==> src/rtl/rram_wv_if.sv <==
// Request/response handshake bundle for the RRAM write-verify controller.
interface rram_wv_if #(
    parameter int ADDR_W = 4,
    parameter int GAP_W  = 6,
    parameter int W_W    = 4
);
    logic              req_valid;
    logic              req_ready;
    logic [1:0]        req_op;
    logic [ADDR_W-1:0] req_addr;
    logic [GAP_W-1:0]  req_target;
    logic              rsp_valid;
    logic              rsp_ready;
    logic [GAP_W-1:0]  rsp_gap;
    logic [W_W-1:0]    rsp_width;
    logic              rsp_ok;
    logic [3:0]        rsp_pulses;

    modport master (
        output req_valid, req_op, req_addr, req_target, rsp_ready,
        input  req_ready, rsp_valid, rsp_gap, rsp_width, rsp_ok, rsp_pulses
    );

    modport slave (
        input  req_valid, req_op, req_addr, req_target, rsp_ready,
        output req_ready, rsp_valid, rsp_gap, rsp_width, rsp_ok, rsp_pulses
    );
endinterface

==> src/rtl/rram_wv_ctrl.sv <==
// Write-verify controller over a behavioural RRAM array (gap/filament-width model).
// Define RRAM_VARIATION_EN to add LFSR-driven pulse-to-pulse step variation.
module rram_wv_ctrl #(
    parameter int          CELLS      = 16,
    parameter int          ADDR_W     = 4,
    parameter int          GAP_W      = 6,
    parameter int          GAP_MAX    = 48,
    parameter int          W_W        = 4,
    parameter int          W_MAX      = 10,
    parameter int          SET_STEP   = 4,
    parameter int          RESET_STEP = 2,
    parameter int          MAX_PULSES = 15,
    parameter int          SETTLE_CYC = 2,
    parameter int          CRIT_GAP   = 4,
    parameter logic [15:0] SEED       = 16'hACE1
) (
    input logic       clk,
    input logic       rst,
    rram_wv_if.slave  bus
);

    localparam logic [GAP_W-1:0] GAP_FULL  = GAP_W'(GAP_MAX);
    localparam logic [W_W-1:0]   W_TOP     = W_W'(W_MAX);
    localparam logic [GAP_W:0]   SET_INC   = (GAP_W+1)'(SET_STEP);
    localparam logic [GAP_W:0]   RESET_INC = (GAP_W+1)'(RESET_STEP);
    localparam int               SETTLE_W  = $clog2(SETTLE_CYC + 1);

    typedef enum logic [2:0] {IDLE, READ, PULSE, SETTLE, VERIFY, DONE} state_t;

    state_t               state;
    logic [1:0]           op_q;
    logic [ADDR_W-1:0]    addr_q;
    logic [GAP_W-1:0]     target_q;
    logic [3:0]           pulse_cnt;
    logic [SETTLE_W-1:0]  settle_cnt;
    logic [GAP_W-1:0]     gap_mem   [CELLS];
    logic [W_W-1:0]       width_mem [CELLS];

    logic [GAP_W-1:0]     cur_gap, nxt_gap, reset_goal;
    logic [W_W-1:0]       cur_width, nxt_width;
    logic [GAP_W:0]       set_step, reset_step;
    logic                 is_set, pass;

    function automatic logic [GAP_W-1:0] gap_sub(input logic [GAP_W-1:0] g,
                                                 input logic [GAP_W:0]   step);
        logic signed [GAP_W+1:0] diff;
        diff = $signed({2'b00, g}) - $signed({1'b0, step});
        if (diff < 0) return '0;
        return diff[GAP_W-1:0];
    endfunction

    function automatic logic [GAP_W-1:0] gap_add(input logic [GAP_W-1:0] g,
                                                 input logic [GAP_W:0]   step);
        logic [GAP_W:0] sum;
        sum = {1'b0, g} + step;
        if (sum > {1'b0, GAP_FULL}) return GAP_FULL;
        return sum[GAP_W-1:0];
    endfunction

    function automatic logic [W_W-1:0] width_inc(input logic [W_W-1:0] w);
        if (w >= W_TOP) return W_TOP;
        return w + 1'b1;
    endfunction

`ifdef RRAM_VARIATION_EN
    logic [15:0] lfsr;
    logic        lfsr_fb;

    assign lfsr_fb = lfsr[15] ^ lfsr[13] ^ lfsr[12] ^ lfsr[10];

    function automatic logic [GAP_W:0] vary_step(input logic [GAP_W:0] s,
                                                 input logic [1:0]     r);
        case (r)
            2'b00:   return (s > (GAP_W+1)'(1)) ? s - 1'b1 : (GAP_W+1)'(1);
            2'b11:   return s + 1'b1;
            default: return s;
        endcase
    endfunction
`endif

    assign is_set     = (op_q == 2'b01);
    assign cur_gap    = gap_mem[addr_q];
    assign cur_width  = width_mem[addr_q];
    assign reset_goal = (target_q > GAP_FULL) ? GAP_FULL : target_q;

    always_comb begin
        set_step   = SET_INC;
        reset_step = RESET_INC;
`ifdef RRAM_VARIATION_EN
        if (cur_gap >= GAP_W'(CRIT_GAP)) begin
            set_step   = vary_step(SET_INC, lfsr[1:0]);
            reset_step = vary_step(RESET_INC, lfsr[1:0]);
        end
`endif
        nxt_gap   = cur_gap;
        nxt_width = cur_width;
        if (is_set) begin
            if (cur_gap != '0) nxt_gap = gap_sub(cur_gap, set_step);
            else               nxt_width = width_inc(cur_width);
        end else begin
            nxt_gap = gap_add(cur_gap, reset_step);
        end
        if (is_set) pass = (cur_gap == '0) && (cur_width >= target_q[W_W-1:0]);
        else        pass = (cur_gap >= reset_goal);
    end

    always_ff @(posedge clk or posedge rst) begin
        if (rst) begin
            state          <= IDLE;
            op_q           <= '0;
            addr_q         <= '0;
            target_q       <= '0;
            pulse_cnt      <= '0;
            settle_cnt     <= '0;
            bus.req_ready  <= 1'b1;
            bus.rsp_valid  <= 1'b0;
            bus.rsp_gap    <= '0;
            bus.rsp_width  <= '0;
            bus.rsp_ok     <= 1'b0;
            bus.rsp_pulses <= '0;
            for (int i = 0; i < CELLS; i++) begin
                gap_mem[i]   <= GAP_FULL;
                width_mem[i] <= W_W'(1);
            end
`ifdef RRAM_VARIATION_EN
            lfsr <= SEED;
`endif
        end else begin
            case (state)
                IDLE: begin
                    if (bus.req_valid) begin
                        op_q          <= bus.req_op;
                        addr_q        <= bus.req_addr;
                        target_q      <= bus.req_target;
                        pulse_cnt     <= '0;
                        bus.req_ready <= 1'b0;
                        state <= (bus.req_op == 2'b01 || bus.req_op == 2'b10) ? PULSE : READ;
                    end
                end
                READ: begin
                    bus.rsp_gap    <= cur_gap;
                    bus.rsp_width  <= cur_width;
                    bus.rsp_ok     <= 1'b1;
                    bus.rsp_pulses <= '0;
                    bus.rsp_valid  <= 1'b1;
                    state          <= DONE;
                end
                PULSE: begin
                    gap_mem[addr_q]   <= nxt_gap;
                    width_mem[addr_q] <= nxt_width;
                    pulse_cnt         <= pulse_cnt + 1'b1;
                    settle_cnt        <= SETTLE_W'(SETTLE_CYC - 1);
`ifdef RRAM_VARIATION_EN
                    lfsr <= {lfsr[14:0], lfsr_fb};
`endif
                    state <= SETTLE;
                end
                SETTLE: begin
                    if (settle_cnt == '0) state <= VERIFY;
                    else                  settle_cnt <= settle_cnt - 1'b1;
                end
                VERIFY: begin
                    // Give up only once the full pulse budget has been spent.
                    if (pass || pulse_cnt == 4'(MAX_PULSES)) begin
                        bus.rsp_gap    <= cur_gap;
                        bus.rsp_width  <= cur_width;
                        bus.rsp_ok     <= pass;
                        bus.rsp_pulses <= pulse_cnt;
                        bus.rsp_valid  <= 1'b1;
                        state          <= DONE;
                    end else begin
                        state <= PULSE;
                    end
                end
                DONE: begin
                    if (bus.rsp_ready) begin
                        bus.rsp_valid <= 1'b0;
                        bus.req_ready <= 1'b1;
                        state         <= IDLE;
                    end
                end
                default: state <= IDLE;
            endcase
        end
    end

endmodule

==> src/flat_wrapper.sv <==
// flat-port wrapper written by rule: the top's interface ports become plain ports
module rram_wv_ctrl_flat 
#(
    parameter int          CELLS      = 16,
    parameter int          ADDR_W     = 4,
    parameter int          GAP_W      = 6,
    parameter int          GAP_MAX    = 48,
    parameter int          W_W        = 4,
    parameter int          W_MAX      = 10,
    parameter int          SET_STEP   = 4,
    parameter int          RESET_STEP = 2,
    parameter int          MAX_PULSES = 15,
    parameter int          SETTLE_CYC = 2,
    parameter int          CRIT_GAP   = 4,
    parameter logic [15:0] SEED       = 16'hACE1
)
  (clk, rst, bus_req_valid, bus_req_op, bus_req_addr, bus_req_target, bus_rsp_ready, bus_req_ready, bus_rsp_valid, bus_rsp_gap, bus_rsp_width, bus_rsp_ok, bus_rsp_pulses);
  rram_wv_if #(.ADDR_W(ADDR_W), .GAP_W(GAP_W), .W_W(W_W)) bus_i ();
  input logic clk;
  input logic rst;
  input wire logic [$bits(bus_i.req_valid)-1:0] bus_req_valid;
  input wire logic [$bits(bus_i.req_op)-1:0] bus_req_op;
  input wire logic [$bits(bus_i.req_addr)-1:0] bus_req_addr;
  input wire logic [$bits(bus_i.req_target)-1:0] bus_req_target;
  input wire logic [$bits(bus_i.rsp_ready)-1:0] bus_rsp_ready;
  output wire logic [$bits(bus_i.req_ready)-1:0] bus_req_ready;
  output wire logic [$bits(bus_i.rsp_valid)-1:0] bus_rsp_valid;
  output wire logic [$bits(bus_i.rsp_gap)-1:0] bus_rsp_gap;
  output wire logic [$bits(bus_i.rsp_width)-1:0] bus_rsp_width;
  output wire logic [$bits(bus_i.rsp_ok)-1:0] bus_rsp_ok;
  output wire logic [$bits(bus_i.rsp_pulses)-1:0] bus_rsp_pulses;
  assign bus_i.req_valid = bus_req_valid;
  assign bus_i.req_op = bus_req_op;
  assign bus_i.req_addr = bus_req_addr;
  assign bus_i.req_target = bus_req_target;
  assign bus_i.rsp_ready = bus_rsp_ready;
  assign bus_req_ready = bus_i.req_ready;
  assign bus_rsp_valid = bus_i.rsp_valid;
  assign bus_rsp_gap = bus_i.rsp_gap;
  assign bus_rsp_width = bus_i.rsp_width;
  assign bus_rsp_ok = bus_i.rsp_ok;
  assign bus_rsp_pulses = bus_i.rsp_pulses;
  rram_wv_ctrl #(.CELLS(CELLS), .ADDR_W(ADDR_W), .GAP_W(GAP_W), .GAP_MAX(GAP_MAX), .W_W(W_W), .W_MAX(W_MAX), .SET_STEP(SET_STEP), .RESET_STEP(RESET_STEP), .MAX_PULSES(MAX_PULSES), .SETTLE_CYC(SETTLE_CYC), .CRIT_GAP(CRIT_GAP), .SEED(SEED)) u_core (.clk(clk), .rst(rst), .bus(bus_i));
endmodule
==> config.mk <==
export PLATFORM = ihp-sg13g2
export DESIGN_NAME = rram_wv_ctrl_flat
export DESIGN_NICKNAME = d
export VERILOG_FILES = /design/src/rtl/rram_wv_if.sv /design/src/rtl/rram_wv_ctrl.sv /design/src/flat_wrapper.sv
export SDC_FILE = /design/constraint.sdc
export NUM_CORES = 1
export LEC_CHECK = 0
export BUFFER_PORTS_ARGS = -buffer_cell sg13g2_buf_2
export CORE_UTILIZATION = 60
export DETAILED_ROUTE_END_ITERATION = 8
export PLACE_DENSITY = 0.8
export SYNTH_ARGS = -nofsm -noshare
export SYNTH_HDL_FRONTEND = slang
export SYNTH_SLANG_ARGS = --single-unit
==> constraint.sdc <==
create_clock -name clk -period 5.3 [get_ports clk]
set_clock_uncertainty 0.05 [all_clocks]
set_input_delay 0.265 -clock clk [delete_from_list [all_inputs] [get_ports clk]]
set_output_delay 0.265 -clock clk [all_outputs]
set_load 0.05 [all_outputs]
==> results by group, run 1 <==
Place
  – Final RePlAce weighted congestion: between 0.4 and 0.5
  – Placed instance count: 950
  – Post-placement cell area: 19,120 sq um
  – Buffers on Ports: 32
  – Detailed Place HPWL: 24.79 mm

Worst setup path
  – Startpoint of the worst setup timing path: u_core.addr_q[1]
  – Maximum fanout count along the critical path: 8
  – Kind of cell adding the most delay to the critical path: buffers and inverters
  – Req. time, crit path: 5.50 ns
  – Cells along the critical path: buf_1 -> buf_1 -> buf_1 -> mux2_1 -> mux4_1 -> mux2_1 -> buf_1 -> nor2_1 -> a221oi_1 -> nand4_1 -> a221oi_1 -> buf_1 -> buf_1 -> nand3b_1 -> nand3_1
  – Worst endpoint data arrival time: 3.49 ns
  – Type of origin of the critical path: flip-flop
  – Delay of the slowest critical-path stage: 0.35 ns
  – Beginning of the worst register-to-register path: u_core.addr_q[1]
  – Cell at the slowest stage of the critical path: buf_1
  – Category of the most critical setup path: reg -> reg
  – Buffers and inverters on the worst path: 6
  – Most Frequent Cell on Critical Path: buf_1
  – Kind of capture point of the worst setup path: flip-flop

Cells and area
  – Most frequent standard cell in the layout excluding fill and tap cells: mux2_1
  – Most used cells in the layout excluding fill and tap cells: mux2_1 (211), dfrbpq_1 (198), buf_1 (115)
  – Number of filler cells placed in the layout: 1,343
  – Area growth syn-to-layout: 8.521%
  – Antenna Cells: 0
  – Share of cells above drive strength 1: roughly a tenth
  – Final Instance Area: 20,660 sq um
  – Fin cells: 1,005
  – # nets final: just over 1,000

Floorplan
  – FP Rows: 46
  – Boundary Pins: 33
  – Width of the chip: about 210 um
  – Height of the die: roughly 210 um
  – Effective utilization at floorplan: around 62%
  – Well-tap cell count: 0
  – Die area: roughly 45,000 sq um
  – Placeable core region: 30,880 sq um

Hold path
  – Hold WC Path Type: in -> reg
  – Hold path startpoint: bus_req_addr[3]

Global route
  – Initial antenna violation count: 0
  – Maximum number of pins on one net before global-route repair: 17
  – Total global-route track usage: 9.945%
  – First-pass GRT wire length: around 52 mm
  – Via count of the first global-routing pass: 7,443
  – Overflow after GRT: 0

Yosys
  – Post-synthesis cell count: 890
  – Synthesized cell area: ~19,000 sq um
  – Ys Warns: 1
  – Primary flip-flop cell chosen by synthesis mapping: dfrbpq_1
  – Avg Cell Area, Syn: 21.39 sq um
  – Count of different cell masters after synthesis: 35
  – Portion of the post-synthesis area used by sequential elements: slightly above 50%
  – Synthesized net count: 906
  – Number of register bits inferred by synthesis: 198

Outcome
  – Run status: finished with violations
  – Violated checks: fanout limit

Routing
  – DRC viols: 0
  – Violation count after the first detailed-route iteration: 507
  – Pre-antenna DRT Iters: 6
  – Detail-routed via count per cell: 7.151
  – Wirelength per Cell: 33.28 um
  – Length of routed wiring on Metal2: 16.45 mm
  – Wire length on Metal4: 1.129 mm
  – Metal3 WL post-DR: approximately 16 mm
  – Final WL: 33.45 mm
  – Antenna viol nets, final: 0
  – Total number of vias: between 7,000 and 8,000

Timing
  – Pins over their slew limit: 0
  – Slew Limit Headroom: 78.83%
  – Max-fanout violation count: 1
  – RSZ-0062 raised after global routing: false
  – Count of final setup violators: 0
  – Final Hold Vio Count: 0
  – Minimum clock period after layout: 3.291 ns
  – Post-Route Setup TNS: 0 ns
  – Measured slew at the worst slew-check pin: 0.5308 ns
  – Period utilization: 62.10%
  – Achievable Freq: 303.8 MHz

Pwr
  – Worst vdd rail ir drop: approximately 2.9 mV
  – Areal power density over the cells: 247.0 nW/um^2
  – Total leakage power: between 700 and 800 nW

CTS
  – Setup repair bufs after CTS: 0
  – Bufs on Longest Clock Path: 3
  – Number of clock buffers inserted by TritonCTS: between 40 and 50
  – Clock tree from TritonCTS: built
  – Clock sink count: roughly 200
  – Worst skew pair latency: about 0.38 ns
  – H-tree depth: 5
  – Clock transition at the register clock pins on the worst setup and hold paths after CTS: about 0.03 ns
  – Clock root buffer master: buf_8
  – Post-CTS resize count: 0
  – CTS hold repair buffers: 0

Run
  – Maximum capacitance violations: 0
[sequential cells by signal, summed over array words and instances (netlist names)]
register / flops
u_core.bus.rsp_pulses: 4
u_core.bus.req_ready: 1
u_core.bus.rsp_width: 4
u_core.settle_cnt: 2
u_core.bus.rsp_gap: 6
u_core.target_q: 6
u_core.op_q: 2
u_core.gap_mem: 96
u_core.addr_q: 4
u_core.bus.rsp_valid: 1
u_core.bus.rsp_ok: 1
u_core.width_mem: 64
u_core.pulse_cnt: 4
u_core.state: 3
[where the power goes]
part	total, mW	internal, mW	switching (mW)
clock	1.35	0.899	0.452
sequential	2.42	2.29	0.132
combinational	1.33	0.649	0.678
total	5.10	3.84	1.26
[kinds of logic (layout without fill, tap and decap cells)]
family / Yosys count / count (layout) / share of synthesized area, %
and+or+nand+nor: 215 / 215 / 9.932
AOI/OAI and AO/OA: 119 / 119 / 6.401
buffers and inverters: 113 / 228 / 6.205
muxes: 244 / 244 / 26.43
DFF: 198 / 198 / 50.96
xor gates and xnor gates: 1 / 1 / 0.07625
[stage by stage]
| step | setup slack [ns] | hold slack [ns] | power [mW] | util, % |
|---|---|---|---|---|
| global route | 1.758 | 0.003140 | 5.280 | 66.90 |
| finish | 2.009 | 0.03409 | 5.103 | 66.90 |
| floorplan | 1.420 | 0.2185 | 3.615 | - |
| detailed placement | 2.076 | 0.2348 | 3.746 | 61.92 |
| global placement | 2.218 | 0.2316 | 3.721 | 61.92 |
| CTS | 2.077 | 0.01531 | 5.086 | 66.90 |
[layer usage]
layer | vias up | GRT usage (%) | part of all wire, %
Metal5 | - | 0 | 0.093
Metal4 | 4 | 0.1558 | 3.4
Metal3 | 191 | 16.54 | 47
Metal2 | 3402 | 23.80 | 49
Metal1 | 3590 | - | -
[path summary, 6_finish.rpt]
kind | slack (ns) | to | depth (start not counted)
max in group asynchronous | 3.62 | u_core.gap_mem[27] | 8
setup / recovery | 2.01 | u_core.bus.rsp_pulses[1] | 15
min in group asynchronous | 0.21 | u_core.width_mem[61] | 2
hold / removal | 0.03 | u_core.addr_q[3] | 2
hold reg to reg | 0.24 | u_core.settle_cnt[1] | 1
setup reg to reg | 2.01 | u_core.bus.rsp_pulses[1] | 15
[cell usage after synthesis, types with 2 or more instances]
library cell / number / area share, %
a21oi_2: 2 / 0.15
a21o_1: 14 / 0.93
or3_1: 5 / 0.33
nor2b_1: 7 / 0.33
mux2_2: 3 / 0.31
buf_8: 11 / 1.4
buf_1: 43 / 1.6
nand2b_1: 19 / 0.91
nor3_1: 9 / 0.43
and4_1: 3 / 0.23
nor2_2: 4 / 0.23
o21ai_1: 48 / 2.3
nand3b_1: 5 / 0.33
a22oi_1: 22 / 1.3
a221oi_1: 7 / 0.53
nor2_1: 43 / 1.6
a21oi_1: 26 / 1.2
dfrbpq_1: 198 / 51
buf_2: 19 / 0.91
nand4_1: 11 / 0.63
buf_16: 3 / 0.71
or2_1: 4 / 0.19
inv_1: 26 / 0.74
nand2_1: 49 / 1.9
mux4_1: 30 / 6.0
nor4_1: 2 / 0.11
buf_4: 11 / 0.84
mux2_1: 211 / 20
nand3_1: 27 / 1.3
and2_1: 23 / 1.1
[layout make-up]
class                           instances  area (sq um)  share of cell area, %
Inverter                               26         141.5                 0.6850
Multi-Input combinational cell        579          8156                  39.48
Timing Repair Buffer                  147          1125                  5.445
Sequential cell                       198          9700                  46.95
Clock buffer                           49          1504                  7.281
Clock inverter                          6         32.66                 0.1581
Note: power is estimated with default switching activity, not from simulation.
==> run 2: changes to the inputs <==
==> constraint.sdc (replaced) <==
create_clock -name clk -period 3.1 [get_ports clk]
set_clock_uncertainty 0.05 [all_clocks]
set_input_delay 0.155 -clock clk [delete_from_list [all_inputs] [get_ports clk]]
set_output_delay 0.155 -clock clk [all_outputs]
set_load 0.05 [all_outputs]
==> run 2 against run 1 <==
  * The run still ends with fanout limit unresolved
  * First-iteration DRC count is 11% higher
  * Routed wire length increased by 4.2%
  * Via count increased by 3.1%
  * Highest routed layer unchanged
  * Sequential share of layout area down 0.80 points
  * Maximum frequency grew 26%
  * Total power grew 73%
  * Non-clock buffer count is 24 higher
  * Global-route usage grew 0.49 points
  * Sequential cell count is the same
==> results by group, run 2 (synthesis gave the netlist of run 1 again) <==
Floorplan
  – Boundary Pins: 33 (unchanged)
  – Width of the chip: 213.1 um (unchanged)
  – Height of the die: 213.1 um (unchanged)
  – Effective utilization at floorplan: 61.65% (unchanged)
  – FP Rows: 46 (unchanged)
  – Die area: 45,420 sq um (unchanged)
  – Well-tap cell count: 0 (unchanged)
  – Placeable core region: 30,880 sq um (unchanged)

Routing
  – Violation count after the first detailed-route iteration: 564 (+11%)
  – Wirelength per Cell: 33.87 um (+1.8%)
  – Total number of vias: 7,409 (+3.1%)
  – Antenna viol nets, final: 0 (unchanged)
  – Detail-routed via count per cell: 7.200 (+0.68%)
  – Pre-antenna DRT Iters: 5 (-1)
  – DRC viols: 0 (unchanged)
  – Final WL: 34.86 mm (+4.2%)

Cells and area
  – Fin cells: 1,029 (+2.4%)
  – Largest reg by FF count: u_core.gap_mem
  – Most frequent standard cell in the layout excluding fill and tap cells: mux2_1
  – # nets final: 1,041 (+2.4%)
  – Footprint of the flip-flops and latches: 9700 sq um (unchanged)
  – Most used cells in the layout excluding fill and tap cells: mux2_1 (211), dfrbpq_1 (198), buf_1 (113)
  – Registers with the most flip-flops: u_core.gap_mem x96, u_core.width_mem x64
  – Multi-input gate area: 8156 sq um (unchanged)
  – Antenna Cells: 0 (unchanged)
  – Flip-flop count of the largest register, all copies and words added: 96 (unchanged)
  – Number of filler cells placed in the layout: 1,317 (-1.9%)
  – Area growth syn-to-layout: 10.40%
  – Final Instance Area: 21,020 sq um (+1.7%)
  – Share of cells above drive strength 1: 10.30% (+0.95 points)

Worst setup path
  – Category of the most critical setup path: reg -> reg
  – Maximum fanout count along the critical path: 8 (unchanged)
  – Req. time, crit path: 3.30 ns (-2.20 ns)
  – Type of origin of the critical path: flip-flop
  – Worst r2r dst: u_core.gap_mem[28]
  – Setup slack, reg-to-reg: 0.49 ns (-1.52 ns)
  – Kind of capture point of the worst setup path: flip-flop
  – R2R cell count: 11 (-4)
  – Worst endpoint data arrival time: 2.82 ns (-0.67 ns)
  – Beginning of the worst register-to-register path: u_core.addr_q[0]

Outcome
  – Violated checks: fanout limit
  – Run status: finished with violations

CTS
  – Number of clock buffers inserted by TritonCTS: 49 (unchanged)
  – Clock sink count: 198 (unchanged)
  – Clock tree from TritonCTS: built
  – Clock root buffer master: buf_8
  – H-tree depth: 5 (unchanged)
  – Worst skew pair latency: 0.38 ns (about the same)
  – Setup repair bufs after CTS: 0 (unchanged)
  – Bufs on Longest Clock Path: 3 (unchanged)
  – Clock transition at the register clock pins on the worst setup and hold paths after CTS: 0.03 ns (about the same)

Pwr
  – Areal power density over the cells: 420.2 nW/um^2 (+70%)
  – Sw Share: 25.04% (+0.30 points)
  – Clock power share: 26.2% (-0.3 points)
  – Total power: 8.830 mW (+73%)
  – Worst vdd rail ir drop: 11.10 mV (+290%)
  – Part of the power in combinational logic: 27.0% (+1.0 points)
  – Net switching power: 2.211 mW (+75%)
  – Int Power: 6.618 mW (+72%)
  – Sequential power share: 46.8% (-0.7 points)
  – Total leakage power: 774.1 nW (-1.7%)

Hold path
  – Hold WC Path Type: in -> async

Global route
  – Overflow after GRT: 0 (unchanged)
  – Via count of the first global-routing pass: 7,694 (+3.4%)
  – Total global-route track usage: 10.43% (+0.49 points)
  – Initial antenna violation count: 0 (unchanged)
  – First-pass GRT wire length: 54.26 mm (+4.4%)
  – Maximum number of pins on one net before global-route repair: 17 (unchanged)

Place
  – Detailed Place HPWL: 25.30 mm (+2.0%)
  – Buffers on Ports: 32 (unchanged)
  – Placed instance count: 959 (+0.95%)
  – Post-placement cell area: 19,230 sq um (+0.59%)
  – Setup WS pre-CTS: 0.5584 ns (-1.517 ns)
  – Final RePlAce weighted congestion: 0.4662 (+1.6%)

Timing
  – Minimum clock period after layout: 2.614 ns (-0.6778 ns)
  – Achievable Freq: 382.6 MHz (+26%)
  – Measured slew at the worst slew-check pin: 0.5377 ns (+0.006873 ns)
  – Slew Limit Headroom: 78.56% (-0.27 points)
  – Post-Route Setup TNS: 0 ns (unchanged)
  – Max-fanout violation count: 1 (unchanged)
  – Post-route setup slack: 0.4865 ns (-1.522 ns)
  – RSZ-0062 raised after global routing: false
  – Pins over their slew limit: 0 (unchanged)
  – Final Hold Vio Count: 0 (unchanged)
  – Period utilization: 84.31% (+22 points)
  – Count of final setup violators: 0 (unchanged)

Run
  – Maximum capacitance violations: 0 (unchanged)
[run 2: changes by cell type in the layout (fill, tap and decap cells not counted)]
| cell | before | now |
|---|---|---|
| buf_1 | 115 | 113 |
| inv_2 | 0 | 1 |
| buf_2 | 32 | 40 |
| buf_4 | 0 | 2 |
| inv_1 | 32 | 31 |
| buf_8 | 33 | 34 |
| dlygate4sd3_1 | 0 | 15 |
[run 2: stage by stage]
step	util (%)	hold slack, ns
after floorplan	-	0.2185
after global placement	62.29	0.2323
after detailed placement	62.29	0.2355
after CTS	68.06	0.1629
after global routing	68.06	0.1864
final	68.06	0.1918
[run 2: worst max-delay path: stages (launching register included)]
cell	delay (ns)
dfrbpq_1	0.33
buf_1	0.27
nor2_2	0.10
nand3_1	0.05
nand4_1	0.38
a21oi_2	0.29
nand3_1	0.16
nor2_1	0.11
nor3_1	0.06
a221oi_1	0.29
buf_1	0.26
mux2_1	0.14
[run 2: routing by layer]
layer   wire length (um)  vias up  GRT usage [%]
Metal1                 -     3637              -
Metal4              1486        6         0.3311
Metal5                18        -              0
Metal2             17240     3523          25.24
Metal3             16110      243          17.01
[run 2: how the worst max path moves through the flow]
stage	startpoint	endpoint
final	u_core.addr_q[0]	u_core.gap_mem[28]
after global routing	u_core.addr_q[0]	u_core.gap_mem[34]
after CTS	u_core.addr_q[0]	u_core.gap_mem[28]
after detailed placement	u_core.addr_q[0]	u_core.bus.rsp_pulses[0]
after global placement	u_core.addr_q[0]	u_core.gap_mem[28]
after floorplan	rst	u_core.addr_q[0]
[run 2: layout make-up]
| type | instances | share of cell area (%) |
|---|---|---|
| flip-flops and latches | 198 | 46.15 |
| multi-input cells | 579 | 38.81 |
| clock buffers | 49 | 7.157 |
| repair buffers | 171 | 7.045 |
| inverters | 26 | 0.6820 |
| clock inverters | 6 | 0.1554 |
[run 2: what timing repair did]
item / CTS / global route
setup endpoints to repair: 0 / 0
resized for setup: 0 / 0
hold buffers: 15 / 0
hold endpoints to repair: 15 / 0
[run 2: power by group through the flow]
stage                     Clock (mW)  Sequential (mW)  Combinational, mW
after floorplan                    0             4.12               2.04
after global placement             0             4.15               2.28
after detailed placement           0             4.15               2.32
after CTS                       2.32             4.13               2.36
after global routing            2.43             4.16               2.55
final                           2.32             4.13               2.38
